==> src/rtl/regfile_wb_queue_if.sv <==
// Bus bundle between the execute/memory result mux, decode's hazard
// lookup and the register_file write port on one side, and the
// write-back queue on the other.
interface regfile_wb_queue_if #(
    parameter int DATA_WIDTH = 32,
    parameter int ADDR_WIDTH = 5,
    parameter int DEPTH      = 4
);
    localparam int CNT_W = $clog2(DEPTH + 1);

    logic                  i_wb_valid;
    logic                  o_wb_ready;
    logic [ADDR_WIDTH-1:0] i_wb_addr;
    logic [DATA_WIDTH-1:0] i_wb_data;
    logic                  i_drain_en;
    logic                  o_reg_write;
    logic [ADDR_WIDTH-1:0] o_rd_addr;
    logic [DATA_WIDTH-1:0] o_rd_data;
    logic [ADDR_WIDTH-1:0] i_chk_addr;
    logic                  o_chk_pending;
    logic [DATA_WIDTH-1:0] o_chk_data;
    logic [CNT_W-1:0]      o_count;
    logic                  o_empty;
    logic                  o_full;

    // The queue itself.
    modport slave (
        input  i_wb_valid, i_wb_addr, i_wb_data, i_drain_en, i_chk_addr,
        output o_wb_ready, o_reg_write, o_rd_addr, o_rd_data,
               o_chk_pending, o_chk_data, o_count, o_empty, o_full
    );

    // Whoever drives results in and consumes the write port.
    modport master (
        output i_wb_valid, i_wb_addr, i_wb_data, i_drain_en, i_chk_addr,
        input  o_wb_ready, o_reg_write, o_rd_addr, o_rd_data,
               o_chk_pending, o_chk_data, o_count, o_empty, o_full
    );
endinterface

==> src/rtl/regfile_wb_queue.sv <==
// Write-back queue: buffers completed results in a small in-order FIFO,
// drains one per cycle into the register_file write port, drops x0
// writes at the input and offers a youngest-match forwarding lookup.
module regfile_wb_queue #(
    parameter int DATA_WIDTH = 32,
    parameter int ADDR_WIDTH = 5,
    parameter int DEPTH      = 4
) (
    input  logic                i_clk,
    input  logic                i_rst_n,
    regfile_wb_queue_if.slave   bus
);
    localparam int PTR_W = $clog2(DEPTH);
    localparam int CNT_W = $clog2(DEPTH + 1);

    logic [ADDR_WIDTH-1:0] addr_q [DEPTH];
    logic [ADDR_WIDTH-1:0] addr_d [DEPTH];
    logic [DATA_WIDTH-1:0] data_q [DEPTH];
    logic [DATA_WIDTH-1:0] data_d [DEPTH];
    logic [DEPTH-1:0]      valid_q, valid_d;
    logic [PTR_W-1:0]      wr_ptr_q, wr_ptr_d;
    logic [PTR_W-1:0]      rd_ptr_q, rd_ptr_d;
    logic [CNT_W-1:0]      count_q, count_d;

    logic                  full;
    logic                  empty;
    logic                  push;
    logic                  pop;

    logic [PTR_W-1:0]      look_idx;
    logic                  chk_pending;
    logic [DATA_WIDTH-1:0] chk_data;

    // Handshake qualifiers; full/empty come from the count, not the pointers.
    always_comb begin
        full  = (count_q == CNT_W'(DEPTH));
        empty = (count_q == '0);
        push  = bus.i_wb_valid && !full && (bus.i_wb_addr != '0);
        pop   = !empty && bus.i_drain_en;
    end

    // Next-state for storage, valid bits, pointers and occupancy count.
    always_comb begin
        addr_d   = addr_q;
        data_d   = data_q;
        valid_d  = valid_q;
        wr_ptr_d = wr_ptr_q;
        rd_ptr_d = rd_ptr_q;
        count_d  = count_q;
        if (push) begin
            addr_d[wr_ptr_q]  = bus.i_wb_addr;
            data_d[wr_ptr_q]  = bus.i_wb_data;
            valid_d[wr_ptr_q] = 1'b1;
            wr_ptr_d          = wr_ptr_q + PTR_W'(1);
        end
        if (pop) begin
            valid_d[rd_ptr_q] = 1'b0;
            rd_ptr_d          = rd_ptr_q + PTR_W'(1);
        end
        case ({push, pop})
            2'b10:   count_d = count_q + CNT_W'(1);
            2'b01:   count_d = count_q - CNT_W'(1);
            default: count_d = count_q;
        endcase
    end

    // Control state with synchronous active-low reset; queued entries are discarded.
    always_ff @(posedge i_clk) begin
        if (!i_rst_n) begin
            valid_q  <= '0;
            wr_ptr_q <= '0;
            rd_ptr_q <= '0;
            count_q  <= '0;
        end else begin
            valid_q  <= valid_d;
            wr_ptr_q <= wr_ptr_d;
            rd_ptr_q <= rd_ptr_d;
            count_q  <= count_d;
        end
    end

    // Entry payload storage; contents are meaningless unless the valid bit is set.
    always_ff @(posedge i_clk) begin
        addr_q <= addr_d;
        data_q <= data_d;
    end

    // Youngest-match lookup: walk oldest to youngest so the last hit wins.
    always_comb begin
        look_idx    = '0;
        chk_pending = 1'b0;
        chk_data    = '0;
        for (int k = 0; k < DEPTH; k++) begin
            look_idx = rd_ptr_q + PTR_W'(k);
            if (valid_q[look_idx] && (addr_q[look_idx] == bus.i_chk_addr) &&
                (bus.i_chk_addr != '0)) begin
                chk_pending = 1'b1;
                chk_data    = data_q[look_idx];
            end
        end
    end

    // Output drive: head entry to the write port (zero when empty) plus status.
    always_comb begin
        bus.o_wb_ready    = !full;
        bus.o_reg_write   = pop;
        bus.o_rd_addr     = empty ? '0 : addr_q[rd_ptr_q];
        bus.o_rd_data     = empty ? '0 : data_q[rd_ptr_q];
        bus.o_chk_pending = chk_pending;
        bus.o_chk_data    = chk_data;
        bus.o_count       = count_q;
        bus.o_empty       = empty;
        bus.o_full        = full;
    end
endmodule
==> src/flat_wrapper.sv <==
// flat-port wrapper written by rule: the top's interface ports become plain ports
module regfile_wb_queue_flat 
#(
    parameter int DATA_WIDTH = 32,
    parameter int ADDR_WIDTH = 5,
    parameter int DEPTH      = 4
)
  (i_clk, i_rst_n, bus_i_wb_valid, bus_i_wb_addr, bus_i_wb_data, bus_i_drain_en, bus_i_chk_addr, bus_o_wb_ready, bus_o_reg_write, bus_o_rd_addr, bus_o_rd_data, bus_o_chk_pending, bus_o_chk_data, bus_o_count, bus_o_empty, bus_o_full);
  regfile_wb_queue_if #(.DATA_WIDTH(DATA_WIDTH), .ADDR_WIDTH(ADDR_WIDTH), .DEPTH(DEPTH)) bus_i ();
  input  logic i_clk;
  input  logic i_rst_n;
  input wire logic [$bits(bus_i.i_wb_valid)-1:0] bus_i_wb_valid;
  input wire logic [$bits(bus_i.i_wb_addr)-1:0] bus_i_wb_addr;
  input wire logic [$bits(bus_i.i_wb_data)-1:0] bus_i_wb_data;
  input wire logic [$bits(bus_i.i_drain_en)-1:0] bus_i_drain_en;
  input wire logic [$bits(bus_i.i_chk_addr)-1:0] bus_i_chk_addr;
  output wire logic [$bits(bus_i.o_wb_ready)-1:0] bus_o_wb_ready;
  output wire logic [$bits(bus_i.o_reg_write)-1:0] bus_o_reg_write;
  output wire logic [$bits(bus_i.o_rd_addr)-1:0] bus_o_rd_addr;
  output wire logic [$bits(bus_i.o_rd_data)-1:0] bus_o_rd_data;
  output wire logic [$bits(bus_i.o_chk_pending)-1:0] bus_o_chk_pending;
  output wire logic [$bits(bus_i.o_chk_data)-1:0] bus_o_chk_data;
  output wire logic [$bits(bus_i.o_count)-1:0] bus_o_count;
  output wire logic [$bits(bus_i.o_empty)-1:0] bus_o_empty;
  output wire logic [$bits(bus_i.o_full)-1:0] bus_o_full;
  assign bus_i.i_wb_valid = bus_i_wb_valid;
  assign bus_i.i_wb_addr = bus_i_wb_addr;
  assign bus_i.i_wb_data = bus_i_wb_data;
  assign bus_i.i_drain_en = bus_i_drain_en;
  assign bus_i.i_chk_addr = bus_i_chk_addr;
  assign bus_o_wb_ready = bus_i.o_wb_ready;
  assign bus_o_reg_write = bus_i.o_reg_write;
  assign bus_o_rd_addr = bus_i.o_rd_addr;
  assign bus_o_rd_data = bus_i.o_rd_data;
  assign bus_o_chk_pending = bus_i.o_chk_pending;
  assign bus_o_chk_data = bus_i.o_chk_data;
  assign bus_o_count = bus_i.o_count;
  assign bus_o_empty = bus_i.o_empty;
  assign bus_o_full = bus_i.o_full;
  regfile_wb_queue #(.DATA_WIDTH(DATA_WIDTH), .ADDR_WIDTH(ADDR_WIDTH), .DEPTH(DEPTH)) u_core (.i_clk(i_clk), .i_rst_n(i_rst_n), .bus(bus_i));
endmodule
==> config.mk <==
export PLATFORM = asap7
export DESIGN_NAME = regfile_wb_queue_flat
export DESIGN_NICKNAME = d
export VERILOG_FILES = /design/src/rtl/regfile_wb_queue_if.sv /design/src/rtl/regfile_wb_queue.sv /design/src/flat_wrapper.sv
export SDC_FILE = /design/constraint.sdc
export NUM_CORES = 1
export LEC_CHECK = 0
export BUFFER_PORTS_ARGS = -buffer_cell BUFx4_ASAP7_75t_R
export CAP_MARGIN = 10
export CELL_PAD_IN_SITES_DETAIL_PLACEMENT = 0
export CELL_PAD_IN_SITES_GLOBAL_PLACEMENT = 1
export CORE_ASPECT_RATIO = 1.2
export CORE_MARGIN = 0.5
export CORE_UTILIZATION = 35
export CORNER = BC
export DETAILED_ROUTE_END_ITERATION = 16
export PLACE_DENSITY = 0.64
export REMOVE_ABC_BUFFERS = 1
export SYNTH_ARGS = -nofsm -noshare
export SYNTH_HDL_FRONTEND = slang
export SYNTH_SLANG_ARGS = --single-unit
export TNS_END_PERCENT = 20
==> constraint.sdc <==
# times in ps, capacitances in fF
create_clock -name i_clk -period 530 [get_ports i_clk]
set_input_delay 26.5 -clock i_clk [delete_from_list [all_inputs] [get_ports i_clk]]
set_output_delay 26.5 -clock i_clk [all_outputs]
set_load 1 [all_outputs]
## Word level (Yosys, flattened, before mapping)

Index checks and enable logic that the tools add are counted.

| operators by class | value |
|---|---|
| add/sub/neg operators | 6 |
| eq/ne operators | 7 |
| mux-type cells | 55 |
| order comparisons | 13 |
| bitwise gates (word level) | 8 |
| reduce and logical (&&, ||, !) cells | 20 |

Operators with widths:

| cell | number |
|---|---|
| $mux W32 | 14 |
| $bmux W32 S2 | 4 |
| $bwmux W128 | 1 |
| $demux W32 S2 | 1 |
| $mux W5 | 10 |
| $bmux W5 S2 | 4 |
| $bwmux W20 | 1 |
| $eq A5 B5 Y1 | 4 |
| $ge A3 B3 Y1 const B | 5 |
| $lt A2 B3 Y1 const B | 5 |
| $not A2 Y3 | 5 |
| $logic_and A1 B1 Y1 | 14 |
| $demux W5 S2 | 1 |
| $mux W1 | 10 |
| $reduce_bool A5 Y1 | 2 |
| $bmux W1 S2 | 4 |
| $mux W4 | 2 |
| $pmux W3 S2 | 1 |
| $add A2 B1 Y2 const B | 2 |
| $add A2 B2 Y2 const B | 2 |
| $and A4 B4 Y4 | 1 |
| $demux W1 S2 | 2 |
| $ge A2 B1 Y1 const B | 2 |
| $not A4 Y4 | 1 |
| 10 further kinds | 11 |

| storage, ports and cells | value |
|---|---|
| register bits | 159 |
| word-level logic and storage cells | 121 |

## Longest topological paths before layout

Gate-level depths: netlist of the first run.

| logic depth | value |
|---|---|
| depth in word-level cells | 11 |
| gate-level depth with buffers | 11 |
| mapped depth without buffers | 8 |

## Worst setup path after synthesis of the first run

OpenSTA, ideal clock, no wires.

| path | value |
|---|---|
| path kind | register -> output |
| start | register u_core.rd_ptr_q[0] |
| end | output port bus_o_chk_data[22] |
| arrival | 259.9 ps |
| cell stages (with the launch flop) | 12 |
| path buffers | 4 |
| path slack | 243.6 ps |
| path through | DFFHQNx1 > BUFx6f > BUFx12f > BUFx4f > OA211x2 > AO21x1 > XNOR2x2 > AND4x1 > NAND3x1 > BUFx2 > OR3x1 > OA211x2 |

| between the ends | value |
|---|---|
| longest elaborated chain between the ends | 11 |

Ends and longest elaborated chain:

| what | RTL line | source |
|---|---|---|
| start: declaration | regfile_wb_queue.sv:22 | `logic [PTR_W-1:0] rd_ptr_q, rd_ptr_d;` |
| start signal: assignment | regfile_wb_queue.sv:77 | `rd_ptr_q <= rd_ptr_d;` |
| $add A2 B1 Y2 or $not A2 Y3 (tied branches) | regfile_wb_queue.sv:94, regfile_wb_queue.sv:95, regfile_wb_queue.sv:98 |  |
| $not A2 Y3 (not written as such) or $bmux W5 S2 (tied branches) | regfile_wb_queue.sv:95, regfile_wb_queue.sv:98 |  |
| $bmux W5 S2 or $mux W5 (tied branches) | regfile_wb_queue.sv:95 | `if (valid_q[look_idx] && (addr_q[look_idx] == bus.i_chk_addr) &&` |
| $mux W5 (not written as such) | regfile_wb_queue.sv:95 |  |
| $mux W5 (not written as such) or $eq A5 B5 Y1 (tied branches) | regfile_wb_queue.sv:95 |  |
| $eq A5 B5 Y1 or $logic_and A1 B1 Y1 (tied branches) | regfile_wb_queue.sv:95 |  |
| $logic_and A1 B1 Y1 | regfile_wb_queue.sv:95 |  |
| $logic_and A1 B1 Y1 or $mux W32 (tied branches) | regfile_wb_queue.sv:95 |  |
| $mux W32 (2 in a row) | regfile_wb_queue.sv:95 |  |
| $mux W32 (*) | regfile_wb_queue.sv:95 |  |
| end: declaration | flat_wrapper.sv:22 | `output wire logic [$bits(bus_i.o_chk_data)-1:0] bus_o_chk_data;` |

Every way passes the cells marked *; elsewhere a longest branch is shown, timed or not. The select of a mux whose other input is x is not followed.

## Worst setup path in the final report of the first run

| path | value |
|---|---|
| start | register u_core.rd_ptr_q[0] |
| end | output port bus_o_chk_data[21] |

The elaborated chain is that of the path after synthesis.

==> flow_summary.yaml, run 1 <==
critical_path:
  crit_type: "flip-flop to primary output"
  crit_path_cell_trace: "INVx3 -> AOI21x1 -> AO21x1 -> XNOR2x2 -> AND4x1 -> NAND3x1 -> BUFx3 -> OR3x1 -> OA211x2 -> BUFx4"
  ff2ff_path_depth: 7
  timing.rr.start: "u_core.bus.o_count[0]$_SDFFE_PN0P_"
  critical-path-slowest-cell: "DFFHQNx3"
  crit_fanout: 53
  cp-end-kind: "primary output"
  reg2reg_to: "u_core.data_q[42]$_DFFE_PP_"
  cpPeakStageDelay_ps: 88
  arrival_ps: 479
  start_kind: "flip-flop"
  cp.required_ps: 503
  worst-r2r-setup-slack_ps: 216
logic_synthesis:
  synth_cell_types: 36
  netlist_area_um2: 165
  synthFlopType: "DFFHQNx1"
  ys_seq_area_share_pct: 28.1
  netlist_instances: 1436
  ys_ff_latch: 159
  synth_area_per_cell_um2: 0.115
  async_flop_share_pct: 0
  ys.warnings.count: 1
timing:
  setup_tns_ps: 0
  min_period_ps: 505
  worst_pin_slew_ps: 209
  min_period_over_period_pct: 95.3
  hold_viol: 0
  clock.fmax_mhz: 1980
  slew_viol_final: 0
  finalSetupViolCount: 0
  slew_headroom_pct: 34.7
  grt_setup_unrepaired: "no"
  skew_ps: 4.39
grt:
  grt_pass1_wl_mm: 5.91
  grtUsageTotal_pct: 9.00
  grt_pass1_vias: 11592
  grt_max_degree: 115
  grt-ovfl-total: 0
floorplanning:
  die_w_um: 20.8
  core_area_um2: 464
  rows: 87
  start_util_pct: 35.6
  die_area_um2: 516
  die_h_um: 24.8
  io_pins: 123
power:
  ir_drop_v: 0.00444
  powerDensity_nw_per_um2: 16500
  p_leak_nw: 122
worst_hold_path:
  hp-class: "primary input to flip-flop"
  hold_path_depth: 3
  hold_end: "u_core.addr_q[4]$_DFFE_PP_"
  hold_path.startpoint: "bus_i_wb_addr[4]"
cts:
  cts_root_buffer: "BUFx8"
  max-clock-path-buffers: 2
  cts_tree: "done"
  clkTransAtPathRegs_ps: 12
  postCtsSetupBuffers: 0
  clk_latency_ps: 60
  postCtsHoldBufs: 79
  cts_resized: 0
  numCtsBuffers: 17
  cts.sinks: 159
  h-tree-depth: 4
placed_design:
  dp_cells: 1615
  place.gp.congestion: 0.528
  io_buffer_count: 122
  hpwl_mm: 2.41
detailed_routing:
  wl_per_cell_um: 2.22
  drc: 0
  drtIter0Drc: 317
  vias_per_cell: 7.37
  ant_nets: 0
  totalWireLength_mm: 3.84
  vias: 12717
  first_pass_iters: 4
finish:
  seq_area_um2: 46.4
  areaGrowthSynthToFinish_pct: 13.6
  fin_cells: 1726
  diodes: 0
  fillers: 2415
  drive_above_1_share_pct: 38.8
  final_net_count: 1585
  multi_input_area_um2: 105
job:
  drv_cap: 0
outcome:
  run_status: "finished, final reports clean"
synth_stat cells, types with 5 or more instances:
library cell | number | area (um2)
AO21x1 | 288 | 25.2
NOR2x1 | 182 | 15.9
DFFHQNx1 | 159 | 46.4
OA211x2 | 127 | 14.8
BUFx2 | 122 | 8.89
NAND2x1 | 122 | 10.7
AND2x2 | 107 | 9.36
OA21x2 | 79 | 8.06
INVx1 | 64 | 2.80
AOI21x1 | 41 | 4.78
OR3x1 | 39 | 3.41
AO221x1 | 31 | 4.52
XNOR2x2 | 15 | 2.41
AND3x1 | 10 | 0.875
OAI21x1 | 6 | 0.700
BUFx3 | 5 | 0.437
BUFx6f | 5 | 0.729
metrics by stage:
step	area, um2	utilization, %	worst slack, ps	hold slack, ps	total power [mW]
floorplan	155	-	-984	26.0	2.41
global placement	174	37.5	87.2	49.6	2.51
detailed placement	174	37.5	85.7	49.4	2.52
CTS	188	40.4	20.1	0.850	3.11
global route	188	40.4	2.89	0.809	3.21
finish	188	40.4	24.7	2.35	3.10
state kept, by name (all words and copies together), names as in the netlist:
name                flops
u_core.data_q         128
u_core.addr_q          20
u_core.valid_q          4
u_core.bus.o_count      3
u_core.rd_ptr_q         2
u_core.wr_ptr_q         2
worst max path at each step:
stage                                               start                 end
after floorplan           u_core.rd_ptr_q[0]$_SDFFE_PN0P_  bus_o_chk_data[29]
after global placement    u_core.rd_ptr_q[0]$_SDFFE_PN0P_  bus_o_chk_data[21]
after detailed placement  u_core.rd_ptr_q[0]$_SDFFE_PN0P_  bus_o_chk_data[21]
after CTS                 u_core.rd_ptr_q[0]$_SDFFE_PN0P_  bus_o_chk_data[21]
after global routing      u_core.rd_ptr_q[0]$_SDFFE_PN0P_  bus_o_chk_data[21]
final                     u_core.rd_ptr_q[0]$_SDFFE_PN0P_  bus_o_chk_data[21]
metal layers:
| layer | wire [um] | track usage, % | share of wire (%) |
|---|---|---|---|
| M5 | 66 | 1.89 | 1.7 |
| M3 | 1880 | 18.5 | 49 |
| M6 | 0 | 0 | 0 |
| M7 | 0 | 0 | 0 |
| M2 | 1690 | 21.6 | 44 |
| M4 | 194 | 1.50 | 5.1 |
cell usage in the layout (no fill, tap or decap), types with 4 or more instances in the layout:
master / netlist / final
BUFx2: 122 / 81
BUFx16f: 0 / 16
DFFHQNx1: 159 / 157
BUFx6f: 5 / 6
BUFx4: 0 / 122
AO21x1: 288 / 288
INVx1: 64 / 62
OA211x2: 127 / 127
NOR2x1: 182 / 182
AND3x2: 0 / 4
BUFx3: 5 / 12
OAI21x1: 6 / 6
AOI21x1: 41 / 41
AND4x1: 4 / 4
OA21x2: 79 / 79
XNOR2x2: 15 / 15
AO221x1: 31 / 31
OR2x2: 4 / 4
AND2x2: 107 / 107
NAND2x1: 122 / 122
AND3x1: 10 / 6
OR3x1: 39 / 39
report_power, final:
group	switching, mW	internal (mW)	leakage [nW]
combinational	0.641	0.880	90.3
clock	0.217	0.363	7.18
sequential	0.203	0.792	24.5
total	1.06	2.03	122
worst max-delay path: cells and delay by family (launching register included):
family / cells / cell delay, ps
buffers and inverters: 3 / 122
AND/OR/NAND/NOR: 3 / 110
flip-flops: 1 / 88
XOR/XNOR: 1 / 21
AO/OA/AOI/OAI: 3 / 64
kinds of logic after synthesis:
family          count (synthesis)  share of synthesized area (%)
simple gates                  475                           25.5
compound gates                582                           36.2
xor+xnor                       21                           2.07
buf+inv                       199                           8.09
flops                         159                           28.1
layout make-up:
type	count	share of cell area (%)
inverter	64	1.52
multi-input combinational	1078	56.2
timing repair buffer	219	10.7
clock inverter	8	0.536
tap	174	2.71
sequential	159	24.8
clock buffer	24	3.51
Note: power is estimated with default switching activity, not from simulation.
==> inputs of run 2 (changes only) <==
--- a/config.mk
+++ b/config.mk
@@ -17,4 +17,5 @@
 export PLACE_DENSITY = 0.64
 export REMOVE_ABC_BUFFERS = 1
+export SLEW_MARGIN = 20
 export SYNTH_ARGS = -nofsm -noshare
 export SYNTH_HDL_FRONTEND = slang
--- a/constraint.sdc
+++ b/constraint.sdc
@@ -3,3 +3,3 @@
 set_input_delay 26.5 -clock i_clk [delete_from_list [all_inputs] [get_ports i_clk]]
 set_output_delay 26.5 -clock i_clk [all_outputs]
-set_load 1 [all_outputs]
+set_load 5 [all_outputs]
==> run 2 against run 1 <==
  * Maximum frequency increased by 1.7%
  * Die area unchanged
  * Cell count decreased by 0.12%
  * Sequential power decreased by 0.7%
  * Power increased by 3.4%
  * Sequential cell count unchanged
  * Cell area increased by 0.22%
  * Critical path type unchanged
  * Register-to-register slack improved by 3 ps
  * Count of clock-buffer cells in the layout increased by 4
  * Largest cell class unchanged
  * Via count decreased by 1.2%
  * Combinational power increased by 5%
==> flow_summary.yaml, run 2 (synthesis gave the netlist of run 1 again) <==
outcome:
  run_status: "finished, final reports clean"
timing:
  hold_viol: 0
  skew_ps: 4.59
  min_period_over_period_pct: 93.8
  worst_pin_slew_ps: 223
  slew_headroom_pct: 30.2
  slew_viol_final: 0
  setup_slack_ps: 33.0
  min_period_ps: 497
  clock.fmax_mhz: 2010
  finalSetupViolCount: 0
  holdWs_ps: 3.36
  grt_setup_unrepaired: "no"
power:
  seqPwrFrac_pct: 30.9
  pwr-share-clk_pct: 19.0
  p_leak_nw: 123
  p_switching_mw: 1.12
  ir_drop_v: 0.00423
  pwr-share-comb_pct: 50.1
  internal-power_mw: 2.08
  swShare_pct: 35.1
  power_mw: 3.20
  powerDensity_nw_per_um2: 17000
floorplanning:
  start_util_pct: 35.6
  die_area_um2: 516
  die_w_um: 20.8
  io_pins: 123
  core_area_um2: 464
  rows: 87
  die_h_um: 24.8
finish:
  final_common_cell: "AO21x1"
  fillers: 2409
  areaGrowthSynthToFinish_pct: 13.8
  final_cell_mix: "AO21x1 (288), NOR2x1 (182), DFFHQNx1 (157)"
  top_register: "u_core.data_q"
  top_regs: "u_core.data_q x128, u_core.addr_q x20, u_core.valid_q x4"
  drive_above_1_share_pct: 38.7
  final_net_count: 1583
  diodes: 0
  largest_register_ff_count: 128
critical_path:
  cpPeakStageDelay_ps: 53
  timing.rr.start: "u_core.bus.o_count[0]$_SDFFE_PN0P_"
  start_kind: "flip-flop"
  crit_type: "flip-flop to primary output"
  cp.required_ps: 503
  crit_fanout: 116
  crit_path_cell_trace: "BUFx6f -> AND2x2 -> AOI21x1 -> AO21x1 -> XNOR2x2 -> AND4x1 -> NAND3x1 -> BUFx3 -> OR3x1 -> OA211x2 -> BUFx4"
  worst-r2r-setup-slack_ps: 220
  arrival_ps: 471
  cp-end-kind: "primary output"
  reg2reg_to: "u_core.data_q[65]$_DFFE_PP_"
  critical-path-slowest-cell: "DFFHQNx3"
  ff2ff_path_depth: 7
detailed_routing:
  first_pass_iters: 5
  m4WireLength_um: 201
  wl_per_cell_um: 2.22
  route.top_layer_used: "M5"
  ant_nets: 0
  wl_m3_mm: 1.91
  wl_m2_mm: 1.65
  totalWireLength_mm: 3.83
  drc: 0
  vias: 12561
  drtIter0Drc: 308
  vias_per_cell: 7.29
cts:
  h-tree-depth: 4
  clkTransAtPathRegs_ps: 11
  max-clock-path-buffers: 2
  numCtsBuffers: 17
  clk_latency_ps: 60
  cts_tree: "done"
  postCtsSetupBuffers: 0
  cts.sinks: 159
  cts_root_buffer: "BUFx8"
grt:
  grt_pass1_wl_mm: 5.90
  grt-ovfl-total: 0
  grtUsageTotal_pct: 8.98
  grt_max_degree: 117
  grt_pass1_vias: 11597
placed_design:
  place.gp.congestion: 0.548
  hpwl_mm: 2.49
  io_buffer_count: 122
  pre_cts_ws_ps: 115
worst_hold_path:
  hold_end: "u_core.bus.o_count[2]$_SDFFE_PN0P_"
  hold_path.startpoint: "i_rst_n"
  hold_path_depth: 3
  hp-class: "primary input to flip-flop"
job:
  drv_cap: 0
==> run 2: timing repair <==
action | 4_1_cts | 5_1_grt
setup endpoints to repair | 0 | 0
gates resized for setup | 0 | 0
hold endpoints to repair | 155 | 1
hold buffers | 76 | 1
==> run 2: layer usage <==
layer / up-vias / track usage [%]
M1: 5174 / -
M2: 6890 / 21.1
M3: 421 / 18.7
M4: 76 / 1.73
M5: 0 / 1.84
M6: 0 / 0
M7: - / 0
==> run 2: stage by stage <==
step | setup TNS, ps | util (%) | cell area, um2 | instances
after detailed placement | 0 | 37.5 | 174 | 1614
after global routing | 0 | 40.5 | 188 | 1724
after global placement | 0 | 37.5 | 174 | 1614
after floorplan | -64712 | - | 155 | 1301
after CTS | 0 | 40.4 | 188 | 1722
final | 0 | 40.5 | 188 | 1724
==> run 2: worst max path at each step <==
stage / start / endpoint / slack (ps)
2_1_floorplan: u_core.rd_ptr_q[0]$_SDFFE_PN0P_ / bus_o_chk_data[29] / -992
3_3_place_gp: u_core.rd_ptr_q[0]$_SDFFE_PN0P_ / bus_o_chk_data[17] / 118
3_5_place_dp: u_core.rd_ptr_q[0]$_SDFFE_PN0P_ / bus_o_chk_data[17] / 115
4_1_cts: u_core.rd_ptr_q[0]$_SDFFE_PN0P_ / bus_o_chk_data[17] / 50
5_1_grt: u_core.rd_ptr_q[0]$_SDFFE_PN0P_ / bus_o_chk_data[17] / 26
6_report: u_core.rd_ptr_q[0]$_SDFFE_PN0P_ / bus_o_chk_data[16] / 33
==> run 2: power by group through the flow <==
stage	Clock (mW)	Combinational, mW	Sequential [mW]
after floorplan	0	1.46	1.02
after detailed placement	0	1.59	1.00
after CTS	0.617	1.61	0.990
after global routing	0.631	1.68	1.00
final	0.608	1.60	0.988
after global placement	0	1.59	1.00
==> run 2: cell type report <==
type	count	area (um2)	area share [%]
Timing Repair Buffer	217	20.3	10.8
Tap cell	174	5.07	2.70
Clock inverter	4	0.365	0.194
Clock buffer	28	7.49	3.99
Sequential cell	159	46.4	24.7
Multi-Input combinational cell	1078	105	56.1
Inverter	64	2.84	1.51
==> run 2: worst max-delay path: cells and delay by family (launching register included) <==
| family | cells | cell delay [ps] |
|---|---|---|
| xor+xnor | 1 | 21 |
| compound gates | 3 | 57 |
| buf+inv | 3 | 84 |
| flops | 1 | 53 |
| simple gates | 4 | 124 |
